$ cat config.mk
export PLATFORM = ihp-sg13g2
export DESIGN_NAME = memshare_shift_sched
export DESIGN_NICKNAME = d
export VERILOG_FILES = /design/src/rtl/memshare_shift_sched.sv
export SDC_FILE = /design/constraint.sdc
export NUM_CORES = 1
export LEC_CHECK = 0
export BUFFER_PORTS_ARGS = -buffer_cell sg13g2_buf_2
export CORE_UTILIZATION = 55
export DETAILED_ROUTE_END_ITERATION = 12
export GPL_TIMING_DRIVEN = 0
export PLACE_DENSITY = 0.79
export SKIP_LAST_GASP = 1
export SYNTH_ARGS = -nofsm -noshare
export SYNTH_HDL_FRONTEND = slang
export SYNTH_SLANG_ARGS = --single-unit
$ cat constraint.sdc
create_clock -name sys_clk -period 1.75 [get_ports sys_clk]
set_input_delay 0 -clock sys_clk [delete_from_list [all_inputs] [get_ports sys_clk]]
set_output_delay 0 -clock sys_clk [all_outputs]
set_load 0.01 [all_outputs]
$ cat src/rtl/memshare_shift_sched.sv
// Column scheduler for one shared-memory shift operation: walks the shift ROM,
// flags isGtr per column and emits the circular-shift factor for each column.
module memshare_shift_sched #(
   parameter int Z       = 64,
   parameter int SHIFT_W = $clog2(Z),
   parameter int ADDR_W  = 8,
   parameter int COL_MAX = 16,
   parameter int CNT_W   = $clog2(COL_MAX + 1)
) (
   input  logic               sys_clk,
   input  logic               rstn,
   input  logic               start_i,
   input  logic               abort_i,
   input  logic [ADDR_W-1:0]  base_addr_i,
   input  logic [CNT_W-1:0]   col_cnt_i,
   output logic               rom_ren_o,
   output logic [ADDR_W-1:0]  rom_addr_o,
   input  logic [SHIFT_W:0]   rom_rdata_i,
   input  logic               delta_i,
   output logic               isGtr_o,
   output logic               busy_o,
   output logic [SHIFT_W-1:0] shift_o,
   output logic               shift_valid_o,
   output logic               range_err_o,
   output logic               done_o
);

   localparam int            W     = SHIFT_W + 2;
   localparam logic [W-1:0]  Z_EXT = W'(Z);

   typedef enum logic [1:0] {
      IDLE          = 2'd0,
      READ_COL_ADDR = 2'd1,
      SHIFT_GEN     = 2'd2,
      DONE          = 2'd3
   } state_t;

   state_t              state_r;
   state_t              fsm_nxt_s;
   state_t              state_nxt_s;

   logic [ADDR_W-1:0]   base_r;
   logic [CNT_W-1:0]    cnt_r;
   logic [CNT_W-1:0]    k_r;
   logic [SHIFT_W-1:0]  prev_r;

   logic                rom_ren_r;
   logic [ADDR_W-1:0]   rom_addr_r;
   logic                busy_r;
   logic                done_r;
   logic [SHIFT_W-1:0]  shift_r;
   logic                shift_valid_r;
   logic                range_err_r;

   logic                start_ok_s;
   logic [CNT_W:0]      k_inc_s;
   logic [ADDR_W-1:0]   addr_nxt_s;
   logic [W-1:0]        rdata_ext_s;
   logic [W-1:0]        tgt_ext_s;
   logic [W-1:0]        prev_ext_s;
   logic [W-1:0]        rel_ext_s;
   logic [W-1:0]        inv_ext_s;
   logic [W-1:0]        shift_ext_s;
   logic                range_s;
   logic                gtr_s;
   logic [SHIFT_W-1:0]  tgt_s;
   logic [SHIFT_W-1:0]  shift_nxt_s;

   // Start is honoured only without a simultaneous abort; abort wins over the FSM.
   assign start_ok_s  = start_i & ~abort_i;
   assign state_nxt_s = abort_i ? IDLE : fsm_nxt_s;
   assign k_inc_s     = {1'b0, k_r} + {{CNT_W{1'b0}}, 1'b1};

   // Next-state decode for the column walk.
   always_comb begin
      fsm_nxt_s = state_r;
      case (state_r)
         IDLE: begin
            if (start_ok_s) begin
               if (col_cnt_i == {CNT_W{1'b0}}) begin
                  fsm_nxt_s = DONE;
               end else begin
                  fsm_nxt_s = READ_COL_ADDR;
               end
            end else begin
               fsm_nxt_s = IDLE;
            end
         end
         READ_COL_ADDR: fsm_nxt_s = SHIFT_GEN;
         SHIFT_GEN: begin
            if (k_inc_s < {1'b0, cnt_r}) begin
               fsm_nxt_s = READ_COL_ADDR;
            end else begin
               fsm_nxt_s = DONE;
            end
         end
         DONE:    fsm_nxt_s = IDLE;
         default: fsm_nxt_s = IDLE;
      endcase
   end

   // ROM address for the upcoming read; wraps modulo 2^ADDR_W.
   always_comb begin
      addr_nxt_s = '0;
      if (state_r == IDLE) begin
         addr_nxt_s = base_addr_i;
      end else begin
         addr_nxt_s = base_r + ADDR_W'(k_inc_s);
      end
   end

   // Target folding, relative shift and delta-dependent inversion.
   always_comb begin
      rdata_ext_s = W'(rom_rdata_i);
      prev_ext_s  = W'(prev_r);
      range_s     = (rdata_ext_s >= Z_EXT);
      if (range_s) begin
         tgt_ext_s = rdata_ext_s - Z_EXT;
      end else begin
         tgt_ext_s = rdata_ext_s;
      end
      gtr_s = (tgt_ext_s > prev_ext_s);
      if (tgt_ext_s >= prev_ext_s) begin
         rel_ext_s = tgt_ext_s - prev_ext_s;
      end else begin
         rel_ext_s = tgt_ext_s + Z_EXT - prev_ext_s;
      end
      // SKID state reverses the rotation direction: (Z - rel) mod Z.
      if (rel_ext_s == {W{1'b0}}) begin
         inv_ext_s = {W{1'b0}};
      end else begin
         inv_ext_s = Z_EXT - rel_ext_s;
      end
      if (delta_i) begin
         shift_ext_s = inv_ext_s;
      end else begin
         shift_ext_s = rel_ext_s;
      end
      tgt_s       = SHIFT_W'(tgt_ext_s);
      shift_nxt_s = SHIFT_W'(shift_ext_s);
   end

   // State register.
   always_ff @(posedge sys_clk) begin
      if (!rstn) begin
         state_r <= IDLE;
      end else begin
         state_r <= state_nxt_s;
      end
   end

   // Operation context, column progress and registered outputs.
   always_ff @(posedge sys_clk) begin
      if (!rstn) begin
         base_r        <= '0;
         cnt_r         <= '0;
         k_r           <= '0;
         prev_r        <= '0;
         rom_ren_r     <= 1'b0;
         rom_addr_r    <= '0;
         busy_r        <= 1'b0;
         done_r        <= 1'b0;
         shift_r       <= '0;
         shift_valid_r <= 1'b0;
         range_err_r   <= 1'b0;
      end else begin
         if ((state_r == IDLE) && start_ok_s) begin
            base_r <= base_addr_i;
            cnt_r  <= col_cnt_i;
            k_r    <= '0;
            prev_r <= '0;
         end else if (state_r == SHIFT_GEN) begin
            prev_r <= tgt_s;
            k_r    <= CNT_W'(k_inc_s);
         end
         rom_ren_r <= (state_nxt_s == READ_COL_ADDR);
         if (state_nxt_s == READ_COL_ADDR) begin
            rom_addr_r <= addr_nxt_s;
         end
         busy_r        <= (state_nxt_s != IDLE);
         done_r        <= (state_nxt_s == DONE);
         // A shift computed in SHIFT_GEN is delivered even if abort arrives with it.
         shift_valid_r <= (state_r == SHIFT_GEN);
         range_err_r   <= (state_r == SHIFT_GEN) && range_s;
         if (state_r == SHIFT_GEN) begin
            shift_r <= shift_nxt_s;
         end
      end
   end

   assign rom_ren_o     = rom_ren_r;
   assign rom_addr_o    = rom_addr_r;
   assign busy_o        = busy_r;
   assign done_o        = done_r;
   assign shift_o       = shift_r;
   assign shift_valid_o = shift_valid_r;
   assign range_err_o   = range_err_r;
   assign isGtr_o       = (state_r == SHIFT_GEN) && gtr_s;

endmodule
$ cat ihp-sg13g2_excerpts/config.mk
# From ihp-sg13g2/config.mk (excerpt)
# The design's config.mk overrides what is set with ?=.
export DONT_USE_CELLS += \
sg13g2_lgcp_1 \
sg13g2_sighold \
sg13g2_slgcp_1 \
sg13g2_dfrbp_2
export CORE_MARGIN ?= 17.5
export PLACE_DENSITY ?= 0.65
export MIN_ROUTING_LAYER    ?= Metal2
export MAX_ROUTING_LAYER    ?= Metal5
$ cat ihp-sg13g2_excerpts/tech.lef
# From ihp-sg13g2/lef/sg13g2_tech.lef (excerpt)
LAYER Metal1
  TYPE ROUTING ;
  DIRECTION HORIZONTAL ;
  PITCH 0.42 ;
  WIDTH 0.16 ;
END Metal1
LAYER Metal2
  TYPE ROUTING ;
  DIRECTION VERTICAL ;
  PITCH 0.48 ;
  WIDTH 0.20 ;
END Metal2
LAYER Metal3
  TYPE ROUTING ;
  DIRECTION HORIZONTAL ;
  PITCH 0.42 ;
  WIDTH 0.20 ;
END Metal3
LAYER Metal4
  TYPE ROUTING ;
  DIRECTION VERTICAL ;
  PITCH 0.48 ;
  WIDTH 0.20 ;
END Metal4
LAYER Metal5
  TYPE ROUTING ;
  DIRECTION HORIZONTAL ;
  PITCH 0.42 ;
  WIDTH 0.20 ;
END Metal5
# From ihp-sg13g2/lef/sg13g2_stdcell.lef (excerpt)
SITE CoreSite
  CLASS CORE ;
  SIZE 0.48 BY 3.78 ;
END CoreSite
$ cat ihp-sg13g2_excerpts/setRC.tcl
# From ihp-sg13g2/setRC.tcl (excerpt)
# Resistance in kohm and capacitance in pF, per um of wire. Final timing uses extracted values instead.
set_layer_rc -layer Metal2 -resistance 2.53519E-03 -capacitance 1.69121E-04
set_layer_rc -layer Metal3 -resistance 1.54329E-03 -capacitance 1.82832E-04
set_layer_rc -layer Metal4 -resistance 6.31424E-04 -capacitance 1.66454E-04
set_layer_rc -layer Metal5 -resistance 6.84051E-04 -capacitance 8.57431E-05
set_wire_rc -signal -resistance 2.07259E-03 -capacitance 1.73072E-04
set_wire_rc -clock -resistance 2.48603E-03 -capacitance 1.44812E-04
$ cat ihp-sg13g2_excerpts/cells.lib
/* An excerpt, not the whole library; the values are those that the flow read. It holds, for a
   selection of cell families, the type with the most total area after synthesis of the first run.
   It also covers part of the worst setup path after layout of the first run. Delay tables are given
   for some arcs of that path. Of an arc's conditions, only those that set its delay on the path are
   kept. Further tables are examples, with their first few index points only. Everything else is
   left out. */
/* ihp-sg13g2/lib/sg13g2_stdcell_typ_1p20V_25C.lib */
library (sg13g2_stdcell_typ_1p20V_25C) {
  delay_model : table_lookup;
  capacitive_load_unit (1,pf);
  leakage_power_unit : "1pW";
  time_unit : "1ns";
  voltage_unit : "1V";
  nom_temperature : 25;
  nom_voltage : 1.2;
  operating_conditions (sg13g2_stdcell_typ_1p20V_25C) {
    process : 1;
    temperature : 25;
    voltage : 1.2;
  }
  lu_table_template (TIMING_DELAY_7x7ds1) {
    variable_1 : input_net_transition;
    variable_2 : total_output_net_capacitance;
  }
  power_lut_template (passive_POWER_7x1ds1) {
    variable_1 : input_transition_time;
  }
  cell (sg13g2_a221oi_1) {
    area : 14.5152;
    pin (Y) {
      direction : "output";
      function : "!((A1*A2)+(B1*B2)+C1)";
      timing () {
        related_pin : "B2";
        timing_sense : negative_unate;
        timing_type : combinational;
        when : "(A1 * !A2 * B1 * !C1)";
        cell_rise (TIMING_DELAY_7x7ds1) {
          index_1 ("0.0186, 0.0966, 0.174, 0.3294, 0.6408, 1.263, 2.5074");
          index_2 ("0.001, 0.0234, 0.039, 0.0648, 0.108, 0.18, 0.3");
          values ( \
            "0.107336, 0.3069, 0.444153, 0.670791, 1.05023, 1.68157, 2.73412", \
            "0.136267, 0.33759, 0.475176, 0.70241, 1.08132, 1.71433, 2.76564", \
            "0.157489, 0.364341, 0.502094, 0.729024, 1.10886, 1.74051, 2.79396", \
            "0.190059, 0.415989, 0.55627, 0.784059, 1.16386, 1.79589, 2.8489", \
            "0.23475, 0.5061, 0.657984, 0.894278, 1.27707, 1.90975, 2.9628", \
            "0.292029, 0.639331, 0.81966, 1.08393, 1.48967, 2.13348, 3.18669", \
            "0.375875, 0.83052, 1.06028, 1.38107, 1.84952, 2.54799, 3.6347" \
          );
        }
      }
    }
    pin (A1) {
      direction : "input";
      capacitance : 0.00296655;
    }
    pin (A2) {
      direction : "input";
      capacitance : 0.00300247;
    }
    pin (B1) {
      direction : "input";
      capacitance : 0.00292453;
    }
    pin (B2) {
      direction : "input";
      capacitance : 0.00302059;
    }
    pin (C1) {
      direction : "input";
      capacitance : 0.0028559;
    }
  }
  cell (sg13g2_buf_4) {
    area : 14.5152;
    pin (X) {
      direction : "output";
      function : "A";
      timing () {
        related_pin : "A";
        timing_sense : positive_unate;
        timing_type : combinational;
        cell_rise (TIMING_DELAY_7x7ds1) {
          index_1 ("0.0186, 0.0966, 0.174, 0.3294, 0.6408, 1.263, 2.5074");
          index_2 ("0.001, 0.0936, 0.156, 0.2592, 0.432, 0.72, 1.2");
          values ( \
            "0.0708627, 0.146472, 0.190494, 0.262318, 0.382614, 0.582578, 0.915767", \
            "0.112562, 0.189354, 0.233147, 0.305124, 0.425221, 0.625319, 0.958699", \
            "0.142069, 0.221334, 0.264958, 0.336668, 0.456993, 0.657009, 0.989728", \
            "0.186016, 0.270647, 0.313167, 0.384914, 0.504516, 0.704125, 1.03711", \
            "0.250398, 0.343617, 0.387176, 0.458528, 0.576566, 0.774763, 1.10751", \
            "0.343592, 0.452729, 0.497676, 0.567669, 0.685707, 0.882699, 1.21466", \
            "0.476174, 0.609273, 0.659483, 0.731131, 0.84833, 1.04444, 1.3752" \
          );
        }
      }
    }
    pin (A) {
      direction : "input";
      capacitance : 0.00370215;
    }
  }
  cell (sg13g2_dfrbpq_1) {
    area : 48.9888;
    cell_leakage_power : 510.516;
    pin (Q) {
      direction : "output";
      function : "IQ";
    }
    pin (CLK) {
      direction : "input";
      capacitance : 0.00276968;
      internal_power () {
        rise_power (passive_POWER_7x1ds1) {
          index_1 ("0.0186, 0.0966, 0.174");
          values ( \
            "0.0110468, 0.0106605, 0.0106869" \
          );
        }
      }
    }
    pin (D) {
      direction : "input";
      capacitance : 0.00141962;
    }
    pin (RESET_B) {
      direction : "input";
      capacitance : 0.00508666;
    }
    ff (IQ,IQN) {
      clear : "RESET_B'";
      clocked_on : "CLK";
      next_state : "D";
    }
  }
  cell (sg13g2_mux2_1) {
    area : 18.144;
    cell_leakage_power : 246.339;
    pin (X) {
      direction : "output";
      function : "(!S*A0)+(S*A1)";
    }
    pin (A0) {
      direction : "input";
      capacitance : 0.00278055;
    }
    pin (A1) {
      direction : "input";
      capacitance : 0.00288461;
    }
    pin (S) {
      direction : "input";
      capacitance : 0.00505031;
    }
  }
  cell (sg13g2_nor3_1) {
    area : 9.072;
    pin (Y) {
      direction : "output";
      function : "!(A+B+C)";
      timing () {
        related_pin : "A";
        timing_sense : negative_unate;
        timing_type : combinational;
        cell_rise (TIMING_DELAY_7x7ds1) {
          index_1 ("0.0186, 0.0966, 0.174, 0.3294, 0.6408, 1.263, 2.5074");
          index_2 ("0.001, 0.0234, 0.039, 0.0648, 0.108, 0.18, 0.3");
          values ( \
            "0.0767666, 0.275602, 0.412142, 0.637529, 1.01487, 1.64369, 2.69153", \
            "0.10234, 0.302984, 0.439952, 0.666129, 1.04405, 1.67329, 2.72087", \
            "0.117871, 0.324683, 0.461865, 0.68812, 1.06613, 1.6956, 2.74491", \
            "0.138629, 0.36402, 0.503558, 0.730314, 1.10864, 1.73853, 2.78774", \
            "0.162883, 0.429912, 0.579687, 0.813857, 1.19485, 1.82446, 2.87327", \
            "0.189889, 0.530382, 0.701577, 0.958264, 1.3575, 1.99605, 3.04455", \
            "0.23146, 0.67351, 0.885641, 1.18532, 1.63072, 2.31122, 3.38852" \
          );
        }
      }
    }
    pin (A) {
      direction : "input";
      capacitance : 0.00301098;
    }
    pin (B) {
      direction : "input";
      capacitance : 0.00302226;
    }
    pin (C) {
      direction : "input";
      capacitance : 0.00289876;
    }
  }
  cell (sg13g2_o21ai_1) {
    area : 9.072;
    cell_leakage_power : 126.64;
    pin (Y) {
      direction : "output";
      function : "!((A1+A2)*B1)";
    }
    pin (A1) {
      direction : "input";
      capacitance : 0.00337155;
    }
    pin (A2) {
      direction : "input";
      capacitance : 0.0033406;
    }
    pin (B1) {
      direction : "input";
      capacitance : 0.00320963;
    }
  }
}
# ---- After elaboration in Yosys (flattened, before gate mapping)
# Cells that the tools add are included.
dict set report classes {
  n_mux 10
  n_lt_le_gt_ge 4
  bitwise 3
  n_reduce_logical 8
  eq_ne 5
  addsub 7
  multipliers 0
  n_shift 0
  div 0
}
# op n
set op_table {}
lappend op_table {{two-way mux 8 bit} 3}
lappend op_table {{subtractor 8 x 6 -> 8 bit} 2}
lappend op_table {{two-way mux 6 bit} 2}
lappend op_table {{adder 8 x 6 -> 8 bit} 1}
lappend op_table {{adder 8 x 7 -> 8 bit, second input constant} 1}
lappend op_table {{greater-or-equal comparator 8 x 6 -> 1 bit} 1}
lappend op_table {{greater-than comparator 8 x 6 -> 1 bit} 1}
lappend op_table {{zero test 8 bit} 1}
lappend op_table {{two-way mux 2 bit} 4}
lappend op_table {{one-hot mux 2 bit (4 select lines)} 1}
lappend op_table {{subtractor 7 x 7 -> 8 bit, second input constant} 1}
lappend op_table {{greater-or-equal comparator 7 bit, second input constant} 1}
lappend op_table {{adder 5 x 1 -> 6 bit, second input constant} 1}
lappend op_table {{equality test 2 bit, second input constant} 3}
lappend op_table {{< comparator 6 x 5 -> 1 bit} 1}
lappend op_table {{subtractor 1 x 6 -> 6 bit, first input constant} 1}
lappend op_table {{zero test 5 bit} 1}
lappend op_table {{equality test 2 x 1 -> 1 bit, second input constant} 2}
lappend op_table {{logical AND 1 bit} 3}
lappend op_table {{zero test 2 bit} 1}
lappend op_table {{NOT 1 bit} 2}
lappend op_table {{nonzero test 2 bit} 1}
lappend op_table {{OR reduction 2 bit} 1}
lappend op_table {{bitwise AND 1 bit} 1}
dict set report totals {
  reg_bits 45
  romBits 0
  latchBits 0
  output_inout_bits 20
  wordCells 49
  mem_count 0
  mem_bits_rw 0
  inputBits 25
}

# ---- Depth between registers and ports, before layout
# Gate-level depths: netlist of the first run.
dict set report logic_depth {
  word_depth 8
  ltp_mapped 10
  mapped_depth_nobuf 7
}

# ---- Least setup slack after synthesis of the first run
# Ideal clock, no wire load.
dict set report synth_path {
  path_type {register to register}
  startpoint {reg k_r[2]}
  endpoint {reg rom_addr_r[5] (netlist: rom_addr_o[5])}
  arrival_ns 1.199
  path_stages_with_launch 10
  n_path_buf 2
  setup_time_ns 0.124
  synth_period_minus_slack_ns 1.323
  setup_slack_ns 0.427
  required_time_ns 1.626
  path_cell_list {dfrbpq_1 -> nand3_1 -> xor2_1 -> a221oi_1 -> o21ai_1 -> nand3_1 -> buf_8 -> buf_16 -> a221oi_1 -> nor3_2}
}
dict set report synth_between {
  elab_chain_len 6
  word_cells_on_any_way 8
  cone_classes {add/sub (2); order compare (1); eq/ne (1); mux (4)}
}
# element line
set synth_rtl {}
lappend synth_rtl {{start, declared} 44} ;# logic [CNT_W-1:0] k_r;
lappend synth_rtl {{start signal, assigned} 174} ;# k_r <= CNT_W'(k_inc_s);
lappend synth_rtl {{adder 5 x 1 -> 6 bit (*)} 72} ;# assign k_inc_s = {1'b0, k_r} + {{CNT_W{1'b0}}, 1'b1};
lappend synth_rtl {{< comparator 6 x 5 -> 1 bit} 91} ;# if (k_inc_s < {1'b0, cnt_r}) begin
lappend synth_rtl {{two-way mux 2 bit} 91}
lappend synth_rtl {{one-hot mux 2 bit (4 select lines)} 77} ;# case (state_r)
lappend synth_rtl {{two-way mux 2 bit} 71} ;# assign state_nxt_s = abort_i ? IDLE : fsm_nxt_s;
lappend synth_rtl {{equality test 2 x 1 -> 1 bit} 177} ;# if (state_nxt_s == READ_COL_ADDR) begin
lappend synth_rtl {{end signal, assigned} 178} ;# rom_addr_r <= addr_nxt_s;
lappend synth_rtl {{end, declared} 48} ;# logic [ADDR_W-1:0] rom_addr_r;
# Mark *: on every way between the ends. The rest lies on a longest branch, timed or not.
# A chain may end at the register's enable or synchronous reset.

# ---- Final worst setup path of the first run
dict set report layout_path {
  startpoint {reg k_r[0]}
  endpoint {reg rom_addr_r[5] (netlist: rom_addr_o[5])}
}
# Same word-level chain as after synthesis.

# ---- Use of the excerpt's cells after synthesis of the first run
# cell n area_um2
set synth_cell_usage {}
lappend synth_cell_usage {dfrbpq_1 45 2204.5}
lappend synth_cell_usage {mux2_1 15 272.2}
lappend synth_cell_usage {o21ai_1 25 226.8}
lappend synth_cell_usage {nor3_1 11 99.8}
lappend synth_cell_usage {a221oi_1 6 87.1}
lappend synth_cell_usage {buf_4 1 14.5}
lappend synth_cell_usage {{other types (30)} 244 2434.8}
lappend synth_cell_usage {total 347 5339.7}

# ---- Slew, load and delay along the final worst setup path of the first run
# Extracted parasitics: loads include the wires, and delays are computed at the effective capacitance, not at the whole load.
dict set report layout_path_start {
  path_type {register to register}
  launch_clock_arrival_ns 0.2313
}
# cell pins edges input_wire_delay_ns input_transition_ns load_cap_pF cell_delay_ns
set layout_path_arcs {}
lappend layout_path_arcs {dfrbpq_1 {CLK to Q} {rise to rise} 0.0000 0.0471 0.0168 0.2160}
lappend layout_path_arcs {buf_4 {A to X} {rise to rise} 0.0000 0.0760 0.0213 0.1181}
lappend layout_path_arcs {buf_1 {A to X} {rise to rise} 0.0002 0.0392 0.0422 0.1762}
lappend layout_path_arcs {o21ai_1 {A1 to Y} {rise to fall} 0.0010 0.1767 0.0040 0.1057}
lappend layout_path_arcs {a221oi_1 {B2 to Y} {fall to rise} 0.0000 0.0599 0.0038 0.1481}
lappend layout_path_arcs {buf_2 {A to X} {rise to rise} 0.0000 0.1175 0.0157 0.1229}
lappend layout_path_arcs {a22oi_1 {A1 to Y} {rise to fall} 0.0002 0.0453 0.0086 0.0887}
lappend layout_path_arcs {nor3_1 {A to Y} {fall to rise} 0.0001 0.0882 0.0106 0.1858}
lappend layout_path_arcs {xnor2_1 {B to Y} {rise to fall} 0.0001 0.1690 0.0064 0.1115}
lappend layout_path_arcs {a221oi_1 {B1 to Y} {fall to rise} 0.0001 0.0667 0.0091 0.1848}
lappend layout_path_arcs {nor3_2 {B to Y} {rise to fall} 0.0001 0.1779 0.0029 0.0725}
dict set report layout_capture {
  arrival_ns 1.7635
  required_time_ns 1.8587
  setup_slack_ns 0.0952
}

==> results by group, run 1 <==
Setup path
  – CP endpoint kind: register
  – CP max stage delay: about 220 ps
  – Crit Path Max Fanout: 8
  – Crit-path cells: buf_4, buf_1, o21ai_1, a221oi_1, buf_2, a22oi_1, nor3_1, xnor2_1, a221oi_1, nor3_2
  – R2R cell count: 10
  – Worst setup SP type: register
  – Critical path class: register to register
  – Critical path data required time: roughly 1900 ps
  – Slowest stage cell on the critical path: dfrbpq_1
  – Worst EP arrival: about 1800 ps
  – Crit path top cell by count: a221oi_1

Floorplan
  – Die Area: about 0.018 mm^2
  – Starting Density: 0.577
  – Core Region: just over 0.009 mm^2
  – TAP cells: 0
  – Die H: around 130 um
  – IO Count: between 40 and 50
  – Die width: approximately 130 um
  – Num rows: 25

Global route
  – Initial antenna violation count: 0
  – Largest net degree at the start of global routing: 9
  – First-pass GRT wire length: 16800 um
  – Gr usage total: 0.0849
  – Grt ovf: 0
  – Vias in the first global route: 2653

Finish
  – ANT cells: 0
  – # nets final: 499
  – Finished Layout Cells: roughly 480
  – Final instance area: ~0.0065 mm^2
  – Filler instances: 475
  – Share of cells above drive strength 1: 0.164
  – Area grow syn2layout: 21.6%

Pwr
  – Sw Ratio: 0.182
  – PwrDens: about 330 mW/mm^2
  – Seq pwr share: 0.677
  – Clk pwr share: 0.198
  – Power share of the combinational group: 0.126
  – Peak supply drop: about 0.0034 V
  – P_int: 1770 uW
  – Net Sw Power: 394 uW
  – Leakage: 0.204 uW

Timing
  – FMAX: around 600 MHz
  – Fin crit share: 0.946
  – Final setup viols: 0
  – RSZ-0062 raised after global routing: false
  – Fin Clk Skew: 4.26 ps
  – Max-fanout violation count: 0
  – Slew margin rel.: 0.891
  – Hold Vio Cnt, Final: 0
  – Final Max Slew Viols: 0
  – Least-Margin Pin Slew: between 200 and 300 ps
  – Minimum clock period: about 1700 ps

Synthesis
  – Synthesized area: about 0.0053 mm^2
  – Seq/Total Area, Yosys: 0.413
  – Yosys top cell area share: 0.413
  – Post-synthesis mux area share: 0.0547
  – Mapped Cells: 347
  – Simple-Gate Fraction of Synth Area: 0.274
  – Compound-Gate Fraction of Synth Area: 0.122
  – Count of different cell masters after synthesis: 36
  – Largest area contributor in the netlist: dfrbpq_1
  – Xor/xnor share of the synthesized area: 0.0734
  – Largest family of logic cells by synthesized area: simple AND/OR/NAND/NOR gates
  – Top post-synthesis cells by area: dfrbpq_1, mux2_1, o21ai_1
  – Synthesized flop and latch total: 45
  – Synth Warn #: 1
  – Syn Area/Cell: about 15 um^2

CTS
  – Clk root buf: buf_4
  – Clock latency on the worst-skew pair: roughly 230 ps
  – CTS tree: built
  – Clock Tree Buf Depth: 2
  – Clock slew at reported path FFs: 50 ps
  – CTS Buf Count: 9
  – CTS sink count: between 40 and 50
  – H-tree depth: 3

Routing
  – Initial DRC Count: between 150 and 200
  – DRC: 0
  – WL/cell: 22.2 um
  – First-pass DRT Iterations: 4
  – DRT Wirelength: approximately 11000 um
  – Vias per cell: about 5.7
  – DRT antenna net count: 0
  – Via count: 2727

Place
  – Placed cell area: a little over 0.006 mm^2
  – Placer congestion estimate: 0.491
  – Post-placement cell count: 450
  – DP HPWL: 8340 um
  – Port bufs: 42

Min path
  – Hold path depth: 3
  – Worst hold path class: primary input to register

Run
  – Max_cap viols: 0

Outcome
  – Status: complete, no violations
-- registers in the layout (all words and copies together) (netlist names) --
signal,count
rom_ren_o,1
shift_valid_o,1
rom_addr_o,8
prev_r,6
k_r,5
base_r,8
cnt_r,5
state_r,2
done_o,1
shift_o,6
busy_o,1
range_err_o,1
-- kinds of logic after synthesis --
| family | after synthesis |
|---|---|
| flops | 45 |
| mux | 16 |
| xor+xnor | 27 |
| other cells | 1 |
| compound gates | 65 |
| simple gates | 163 |
| buf+inv | 30 |
-- metrics by stage --
| stage | setup slack [ps] | TNS, ps | total power, uW | hold WS [ps] | utilization |
|---|---|---|---|---|---|
| 6_report | 95.2 | 0 | 2160 | 36.6 | 0.702 |
| 2_1_floorplan | 427 | 0 | 1650 | 86.5 | - |
| 3_3_place_gp | 149 | 0 | 1720 | 151 | 0.653 |
| 5_1_grt | 0.121 | 0 | 2250 | 15.6 | 0.702 |
| 3_5_place_dp | -117 | -554 | 1740 | 153 | 0.666 |
| 4_1_cts | 6.22 | 0 | 2170 | 21.6 | 0.700 |
-- cell usage in the layout, fill, tap and decap left out, types with 10 or more instances in the layout --
| cell type | count |
|---|---|
| nor2_1 | 29 |
| o21ai_1 | 25 |
| buf_4 | 10 |
| nor2b_1 | 13 |
| nand3_1 | 16 |
| a21oi_1 | 24 |
| xnor2_1 | 14 |
| dfrbpq_1 | 43 |
| buf_1 | 27 |
| nand2b_1 | 11 |
| nand2_1 | 30 |
| xor2_1 | 13 |
| inv_1 | 13 |
| tiehi | 45 |
| buf_2 | 49 |
| mux2_1 | 15 |
| and2_1 | 19 |
| nor3_1 | 11 |
-- per-layer routing --
metal   vias to the layer above  GRT usage  wire length (um)
Metal1                     1438          -                 -
Metal2                     1201      0.225              5690
Metal3                       88      0.127              4400
Metal4                        0          0               451
Metal5                        -          0                 0
-- power by group through the flow --
stage,Clock (uW),Combinational [uW],Sequential [uW]
after detailed placement,0,258,1480
after global routing,487,300,1460
final,427,272,1460
after CTS,444,270,1460
after global placement,0,245,1480
after floorplan,0,170,1480
-- cell usage after synthesis --
| master | number |
|---|---|
| nor2b_2 | 1 |
| nor4_1 | 5 |
| nand3b_1 | 3 |
| dfrbpq_1 | 45 |
| nand2_2 | 2 |
| xor2_1 | 13 |
| tiehi | 1 |
| or3_2 | 1 |
| xnor2_1 | 14 |
| a221oi_1 | 6 |
| nand3_1 | 16 |
| nand4_1 | 7 |
| nand2b_1 | 11 |
| buf_4 | 1 |
| a21o_1 | 7 |
| nor2_1 | 29 |
| buf_16 | 1 |
| or2_2 | 1 |
| and3_1 | 2 |
| buf_2 | 1 |
| nor2b_1 | 13 |
| a21oi_1 | 24 |
| and2_1 | 19 |
| nor3_2 | 4 |
| or3_1 | 1 |
| or2_1 | 6 |
| nor3_1 | 11 |
| buf_1 | 11 |
| a22oi_1 | 3 |
| and4_1 | 1 |
| inv_1 | 11 |
| o21ai_1 | 25 |
| nand2_1 | 30 |
| mux2_2 | 1 |
| buf_8 | 5 |
| mux2_1 | 15 |
-- repair_timing --
action	in CTS	in global routing
endpoints found under the setup margin	6	7
pin swaps	2	4
hold endpoints to repair	7	0
hold buffers	8	0
resized for setup	1	6
setup buffers	4	1
-- critical path, delay by kind of cell, from the launching register on --
| family | cells | cell delay [ps] |
|---|---|---|
| buffers and inverters | 3 | 420 |
| AND/OR/NAND/NOR | 2 | 260 |
| flip-flops | 1 | 220 |
| AO/OA/AOI/OAI | 4 | 530 |
| XOR/XNOR | 1 | 110 |
-- path summary, 6_finish.rpt --
kind                   endpoint           start  slack (ps)
hold reg to reg      shift_o[3]      shift_o[3]         300
setup reg to reg  rom_addr_o[5]          k_r[0]         100
setup / recovery  rom_addr_o[5]          k_r[0]         100
hold / removal        base_r[6]  base_addr_i[6]          40
-- area by class of cell --
cell class / count / area (um^2) / share of cell area
Buffer: 19 / 267 / 0.0411
Clock buffer: 9 / 131 / 0.0201
Clock inverter: 3 / 16.3 / 0.00251
Inverter: 11 / 61.7 / 0.00950
Multi-Input combinational cell: 271 / 2800 / 0.431
Sequential cell: 45 / 2210 / 0.340
Tie cell: 45 / 327 / 0.0503
Timing Repair Buffer: 72 / 682 / 0.105
No activity file was read; power rests on OpenSTA's default activity.
==> run 2, diff against run 1 <==
--- a/config.mk
+++ b/config.mk
@@ -10,6 +10,7 @@
 export DETAILED_ROUTE_END_ITERATION = 12
 export GPL_TIMING_DRIVEN = 0
 export PLACE_DENSITY = 0.79
+export RECOVER_POWER = 50
 export SKIP_LAST_GASP = 1
 export SYNTH_ARGS = -nofsm -noshare
 export SYNTH_HDL_FRONTEND = slang
==> run 2 against run 1 <==
Total power fell by 0.27%. Clock skew is 0.84 ps higher. Flip-flop and latch count unchanged. Clock-buffer cell count did not move. Critical endpoint unchanged.
==> results by group, run 2 (same netlist as run 1, synthesis figures left out) <==
Setup path
  – CP Buf/Inv Count: 3
  – CP max stage delay: 220 ps
  – Crit-path cells: buf_4, buf_1, o21ai_1, a221oi_1, buf_2, a22oi_1, nor3_1, xnor2_1, a221oi_1, nor3_2
  – CP endpoint kind: register
  – Worst setup SP type: register
  – Critical path class: register to register
  – Worst EP arrival: around 1800 ps
  – Critical path data required time: roughly 1900 ps
  – Crit Path Max Fanout: 8
  – Slowest stage cell on the critical path: dfrbpq_1
  – Crit path top cell by count: a221oi_1
  – Largest delay share family, worst path: compound AO/OA/AOI/OAI gates

Finish
  – Layout Utilization: 0.698
  – Area taken by multi-input logic gates: between 0.002 and 0.003 mm^2
  – Commonest non-fill, non-tap cell in the layout: buf_1
  – ANT cells: 0
  – Share of cells above drive strength 1: 0.122
  – # nets final: about 500
  – Finished Layout Cells: roughly 480
  – Final instance area: 0.00646 mm^2
  – Area grow syn2layout: 20.9%
  – Filler instances: around 490
  – Commonest non-fill, non-tap cells in the layout: buf_1, tiehi, dfrbpq_1
  – Reg area: about 0.0022 mm^2

CTS
  – Clock latency on the worst-skew pair: around 230 ps
  – Clock slew at reported path FFs: ~50 ps
  – Clock Tree Buf Depth: 2
  – CTS tree: built
  – H-tree depth: 3
  – CTS sink count: 45
  – CTS Buf Count: 9
  – Clk root buf: buf_4

Global route
  – Vias in the first global route: between 2000 and 3000
  – Largest net degree at the start of global routing: 9
  – Grt ovf: 0
  – Gr usage total: 0.0849
  – First-pass GRT wire length: between 15000 and 20000 um
  – Initial antenna violation count: 0

Routing
  – Vias per cell: ~5.7
  – Via count: between 2000 and 3000
  – WL/cell: roughly 22 um
  – DRC: 0
  – DRT Wirelength: around 11000 um
  – DRT antenna net count: 0
  – Initial DRC Count: between 150 and 200
  – First-pass DRT Iterations: 4

Timing
  – Max-fanout violation count: 0
  – Fin crit share: 0.944
  – Final setup viols: 0
  – Final hold slack: roughly 40 ps
  – Final Max Slew Viols: 0
  – FMAX: between 600 and 700 MHz
  – Least-Margin Pin Slew: around 270 ps
  – Slew margin rel.: 0.892
  – Minimum clock period: about 1700 ps
  – Fin Clk Skew: between 5 and 6 ps
  – Hold Vio Cnt, Final: 0
  – RSZ-0062 raised after global routing: false

Pwr
  – Net Sw Power: 392 uW
  – Leakage: roughly 0.20 uW
  – Power share of the combinational group: 0.124
  – Sw Ratio: 0.182
  – PwrDens: ~330 mW/mm^2
  – Seq pwr share: 0.678
  – Peak supply drop: between 0.003 and 0.004 V
  – P_int: between 1500 and 2000 uW
  – Overall power: between 2000 and 2500 uW
  – Clk pwr share: 0.197

Run
  – Max_cap viols: 0

Floorplan
  – Starting Density: 0.577
  – Core Region: 0.00925 mm^2
  – Num rows: 25
  – TAP cells: 0
  – Die width: ~130 um
  – Die Area: around 0.018 mm^2
  – IO Count: between 40 and 50
  – Die H: about 130 um

Place
  – DP HPWL: between 8000 and 9000 um
  – Placed cell area: a little over 0.006 mm^2
  – Post-placement cell count: 450
  – Placer congestion estimate: just under 0.5
  – Port bufs: 42

Min path
  – Worst hold path class: primary input to register

Outcome
  – Status: complete, no violations
-- run 2: timing repair --
action / 4_1_cts / 5_1_grt
endpoints found under the setup margin: 6 / 7
gates resized for setup: 1 / 6
cloned: 0 / 0
hold buffers: 8 / 0
pin swaps: 2 / 4
setup buffers: 4 / 1
hold endpoints to repair: 7 / 0
-- run 2: final timing paths --
check / cells past startpoint / start / endpoint / slack [ps]
worst max register to register: 10 / k_r[0] / rom_addr_o[5] / 100
worst max-delay path: 10 / k_r[0] / rom_addr_o[5] / 100
worst min register to register: 2 / shift_o[3] / shift_o[3] / 300
worst min-delay path: 3 / base_addr_i[6] / base_r[6] / 40
-- run 2: per-stage QoR --
step	setup TNS, ps	setup WS, ps
floorplan	0	427
global placement	0	149
detailed placement	-554	-117
CTS	0	6.22
global route	0	0.121
finish	0	98.8
-- run 2: metal layers --
layer / wire [um] / global-route usage / vias to the layer above
Metal1: - / - / 1437
Metal2: 5610 / 0.225 / 1184
Metal3: 4370 / 0.127 / 102
Metal4: 537 / 0 / 2
Metal5: 23 / 0 / -
-- run 2: worst reg2reg max path, stage delays in order (launching register included) --
cell	delay, ps
dfrbpq_1	220
buf_4	120
buf_1	180
o21ai_1	110
a221oi_1	150
buf_2	120
a22oi_1	90
nor3_1	180
xnor2_1	110
a221oi_1	180
nor3_2	70
-- run 2: layout make-up --
class,count,area share
Multi-Input combinational cell,271,0.434
Tie cell,45,0.0506
Timing Repair Buffer,72,0.100
Clock inverter,3,0.00253
Clock buffer,9,0.0202
Sequential cell,45,0.342
Buffer,19,0.0413
Inverter,11,0.00955
-- run 2: power by group through the flow --
stage	clock [uW]	combinational, uW	sequential, uW
floorplan	0	170	1480
global placement	0	245	1480
detailed placement	0	258	1480
CTS	444	270	1460
global route	487	297	1460
finish	425	268	1460
==> run 3, diff against run 2 <==
--- a/config.mk
+++ b/config.mk
@@ -5,11 +5,12 @@
 export SDC_FILE = /design/constraint.sdc
 export NUM_CORES = 1
 export LEC_CHECK = 0
+export ABC_AREA = 1
 export BUFFER_PORTS_ARGS = -buffer_cell sg13g2_buf_2
 export CORE_UTILIZATION = 55
 export DETAILED_ROUTE_END_ITERATION = 12
 export GPL_TIMING_DRIVEN = 0
-export PLACE_DENSITY = 0.79
+export PLACE_DENSITY = 0.8
 export RECOVER_POWER = 50
 export SKIP_LAST_GASP = 1
 export SYNTH_ARGS = -nofsm -noshare
==> run 3 against run 2 <==
Largest cell class is now sequential cells. Cell count shrank 6.7%. Area after synthesis down 14%. Flip-flop and latch count unchanged. Clock-buffer cell count did not move. Via count decreased by 16%. Wire length decreased by 17%. First-iteration DRC count down 52%. Worst hold slack worse by 15 ps. Core utilization increased by 3.4 points. Critical endpoint is now base_r[3]. Final area fell by 11%.
==> results by group, run 3 <==
Outcome
  – Status: complete, no violations

Timing
  – Fin Clk Skew: between 4 and 5 ps
  – Minimum clock period: about 1500 ps
  – Final Max Slew Viols: 0
  – Final setup viols: 0
  – RSZ-0062 raised after global routing: false
  – Slew margin rel.: 0.909
  – Least-Margin Pin Slew: ~230 ps
  – TNS Setup: 0 ps
  – Hold Vio Cnt, Final: 0
  – Max-fanout violation count: 0
  – FMAX: around 650 MHz
  – Final hold slack: between 20 and 30 ps
  – Fin crit share: 0.882

Global route
  – Largest net degree at the start of global routing: 9
  – Vias in the first global route: 2379
  – Initial antenna violation count: 0
  – First-pass GRT wire length: 14000 um
  – Grt ovf: 0
  – Gr usage total: 0.0798

Routing
  – Via count: around 2300
  – Metal4 routed wirelength: 279 um
  – Vias per cell: 5.19
  – DRC: 0
  – Metal3 wire length: about 3700 um
  – Initial DRC Count: 92
  – First-pass DRT Iterations: 4
  – Routed length on Metal2: ~4800 um
  – DRT Wirelength: between 8000 and 9000 um
  – DRT antenna net count: 0
  – WL/cell: ~20 um

Finish
  – Finished Layout Cells: ~440
  – # nets final: between 400 and 500
  – Share of cells above drive strength 1: 0.108
  – Filler instances: 387
  – ANT cells: 0
  – Commonest non-fill, non-tap cell in the layout: nor2_1
  – Layout Utilization: 0.732
  – Commonest non-fill, non-tap cells in the layout: nor2_1, a21oi_1, dfrbpq_1, tiehi, inv_1
  – Area grow syn2layout: 25.7%

Setup path
  – Crit path top cell by count: buf_1
  – Setup crit end: base_r[3]
  – Slowest stage cell on the critical path: buf_1
  – Crit Reg-Reg Endpoint: base_r[3]
  – Worst EP arrival: ~1700 ps
  – Worst Setup SP: state_r[0]
  – Slack of the worst reg-to-reg path: 210 ps
  – R2R cell count: 8
  – FF-to-FF Start: state_r[0]
  – CP Buf/Inv Count: 3
  – Largest delay share family, worst path: buffers and inverters
  – Crit Path Max Fanout: 8
  – WP depth: 8
  – CP endpoint kind: register
  – CP max stage delay: around 210 ps
  – Worst setup SP type: register
  – Crit-path cells: nor2_1, buf_1, nand2_1, nor2_1, buf_1, buf_1, o21ai_1, a21oi_1
  – Critical path data required time: between 1500 and 2000 ps
  – Critical path class: register to register

Pwr
  – PwrDens: approximately 370 mW/mm^2
  – Peak supply drop: about 0.0038 V
  – Leakage: 0.161 uW

CTS
  – H-tree depth: 3
  – Clock slew at reported path FFs: about 50 ps
  – Clock latency on the worst-skew pair: around 230 ps
  – Clock Tree Buf Depth: 2
  – Post-CTS Resized: 0
  – CTS sink count: 45
  – CTS tree: built
  – Clk root buf: buf_4
  – CTS Buf Count: 9

Floorplan
  – Starting Density: 0.582
  – IO Count: 45
  – Die H: roughly 130 um
  – Die Area: approximately 0.016 mm^2
  – Die width: 126 um
  – TAP cells: 0
  – Core Region: 0.00789 mm^2
  – Num rows: 23

Place
  – Post-placement cell count: about 410
  – Port bufs: 43
  – Placer congestion estimate: about 0.47
  – DP HPWL: roughly 6900 um

Synthesis
  – Synthesized area: about 0.0046 mm^2
  – Most used flip-flop cell after synthesis: dfrbpq_1
  – Count of different cell masters after synthesis: 28
  – Seq/Total Area, Yosys: 0.480
  – Largest family of logic cells by synthesized area: simple AND/OR/NAND/NOR gates
  – Top post-synthesis cells by area: dfrbpq_1, a21oi_1, nor2_1
  – Largest area contributor in the netlist: dfrbpq_1
  – Compound-Gate Fraction of Synth Area: 0.162
  – Synth Warn #: 1
  – Yosys top cell area share: 0.480
  – Simple-Gate Fraction of Synth Area: 0.214
  – Syn Area/Cell: 14.5 um^2
  – Mapped Cells: about 320
  – Post-synthesis mux area share: 0
  – Xor/xnor share of the synthesized area: 0.0822
  – Dominant cell by count in the synthesized netlist: nor2_1
  – Synthesized flop and latch total: 45
  – Top cells by count, synth: nor2_1, a21oi_1, dfrbpq_1

Min path
  – HP Start: rom_rdata_i[3]
  – Hold path depth: 5
  – Worst hold path class: primary input to register

Run
  – Max_cap viols: 0
[run 3: cell count changes after synthesis, sizes merged, moves of 9 or more]
cell,change
nor2,+23
and2,-18
inv,+26
mux2,-16
a21oi,+23
buf,-10
nand3,-9
[run 3: worst reg2reg max path, stage by stage, from the launching register on]
cell      delay (ps)
dfrbpq_1         200
nor2_1           120
buf_1            210
nand2_1          170
nor2_1           170
buf_1            150
buf_1            200
o21ai_1          110
a21oi_1           90
[run 3: power breakdown]
group | switching, uW | internal (uW) | total (uW)
Clock | 220 | 194 | 414
Combinational | 145 | 117 | 262
Sequential | 17.5 | 1450 | 1470
Total | 383 | 1760 | 2140
[run 3: kinds of logic after synthesis]
logic type	after synthesis
AND/OR/NAND/NOR	120
AO/OA/AOI/OAI	79
buffers and inverters	46
flip-flops	45
XOR/XNOR	26
other	1
[run 3: metrics by stage]
stage                     total power, uW  area, um^2  setup WS (ps)
after floorplan                      1640        4910            430
after global placement               1710        5300            212
after detailed placement             1720        5360            182
after CTS                            2160        5780            163
after global routing                 2240        5770           37.1
final                                2140        5770            206
[run 3: routing by layer]
layer	part of all wire	GRT usage	up-vias
Metal4	0.032	0	0
Metal3	0.42	0.123	56
Metal2	0.54	0.207	977
Metal5	0	0	-
Metal1	-	-	1265
[run 3: how the worst min path moves through the flow]
stage,endpoint,slack [ps]
finish,prev_r[3],30
CTS,base_r[0],2
global placement,state_r[1],150
global route,prev_r[3],10
floorplan,state_r[1],60
detailed placement,state_r[1],150
[run 3: area by class of cell]
| cell class | count | area [um^2] | share of cell area |
|---|---|---|---|
| clock buffer | 9 | 131 | 0.0226 |
| inverter | 37 | 207 | 0.0358 |
| timing repair buffer | 70 | 717 | 0.124 |
| multi-input combinational | 225 | 2100 | 0.364 |
| clock inverter | 3 | 16.3 | 0.00283 |
| tie | 45 | 327 | 0.0566 |
| sequential | 45 | 2200 | 0.382 |
| buffer | 9 | 67.1 | 0.0116 |
[run 3: what timing repair did]
item | 4_1_cts | 5_1_grt
hold endpoints to repair | 19 | 1
endpoints found under the setup margin | 0 | 7
hold buffers | 17 | 1
setup buffers | 0 | 1
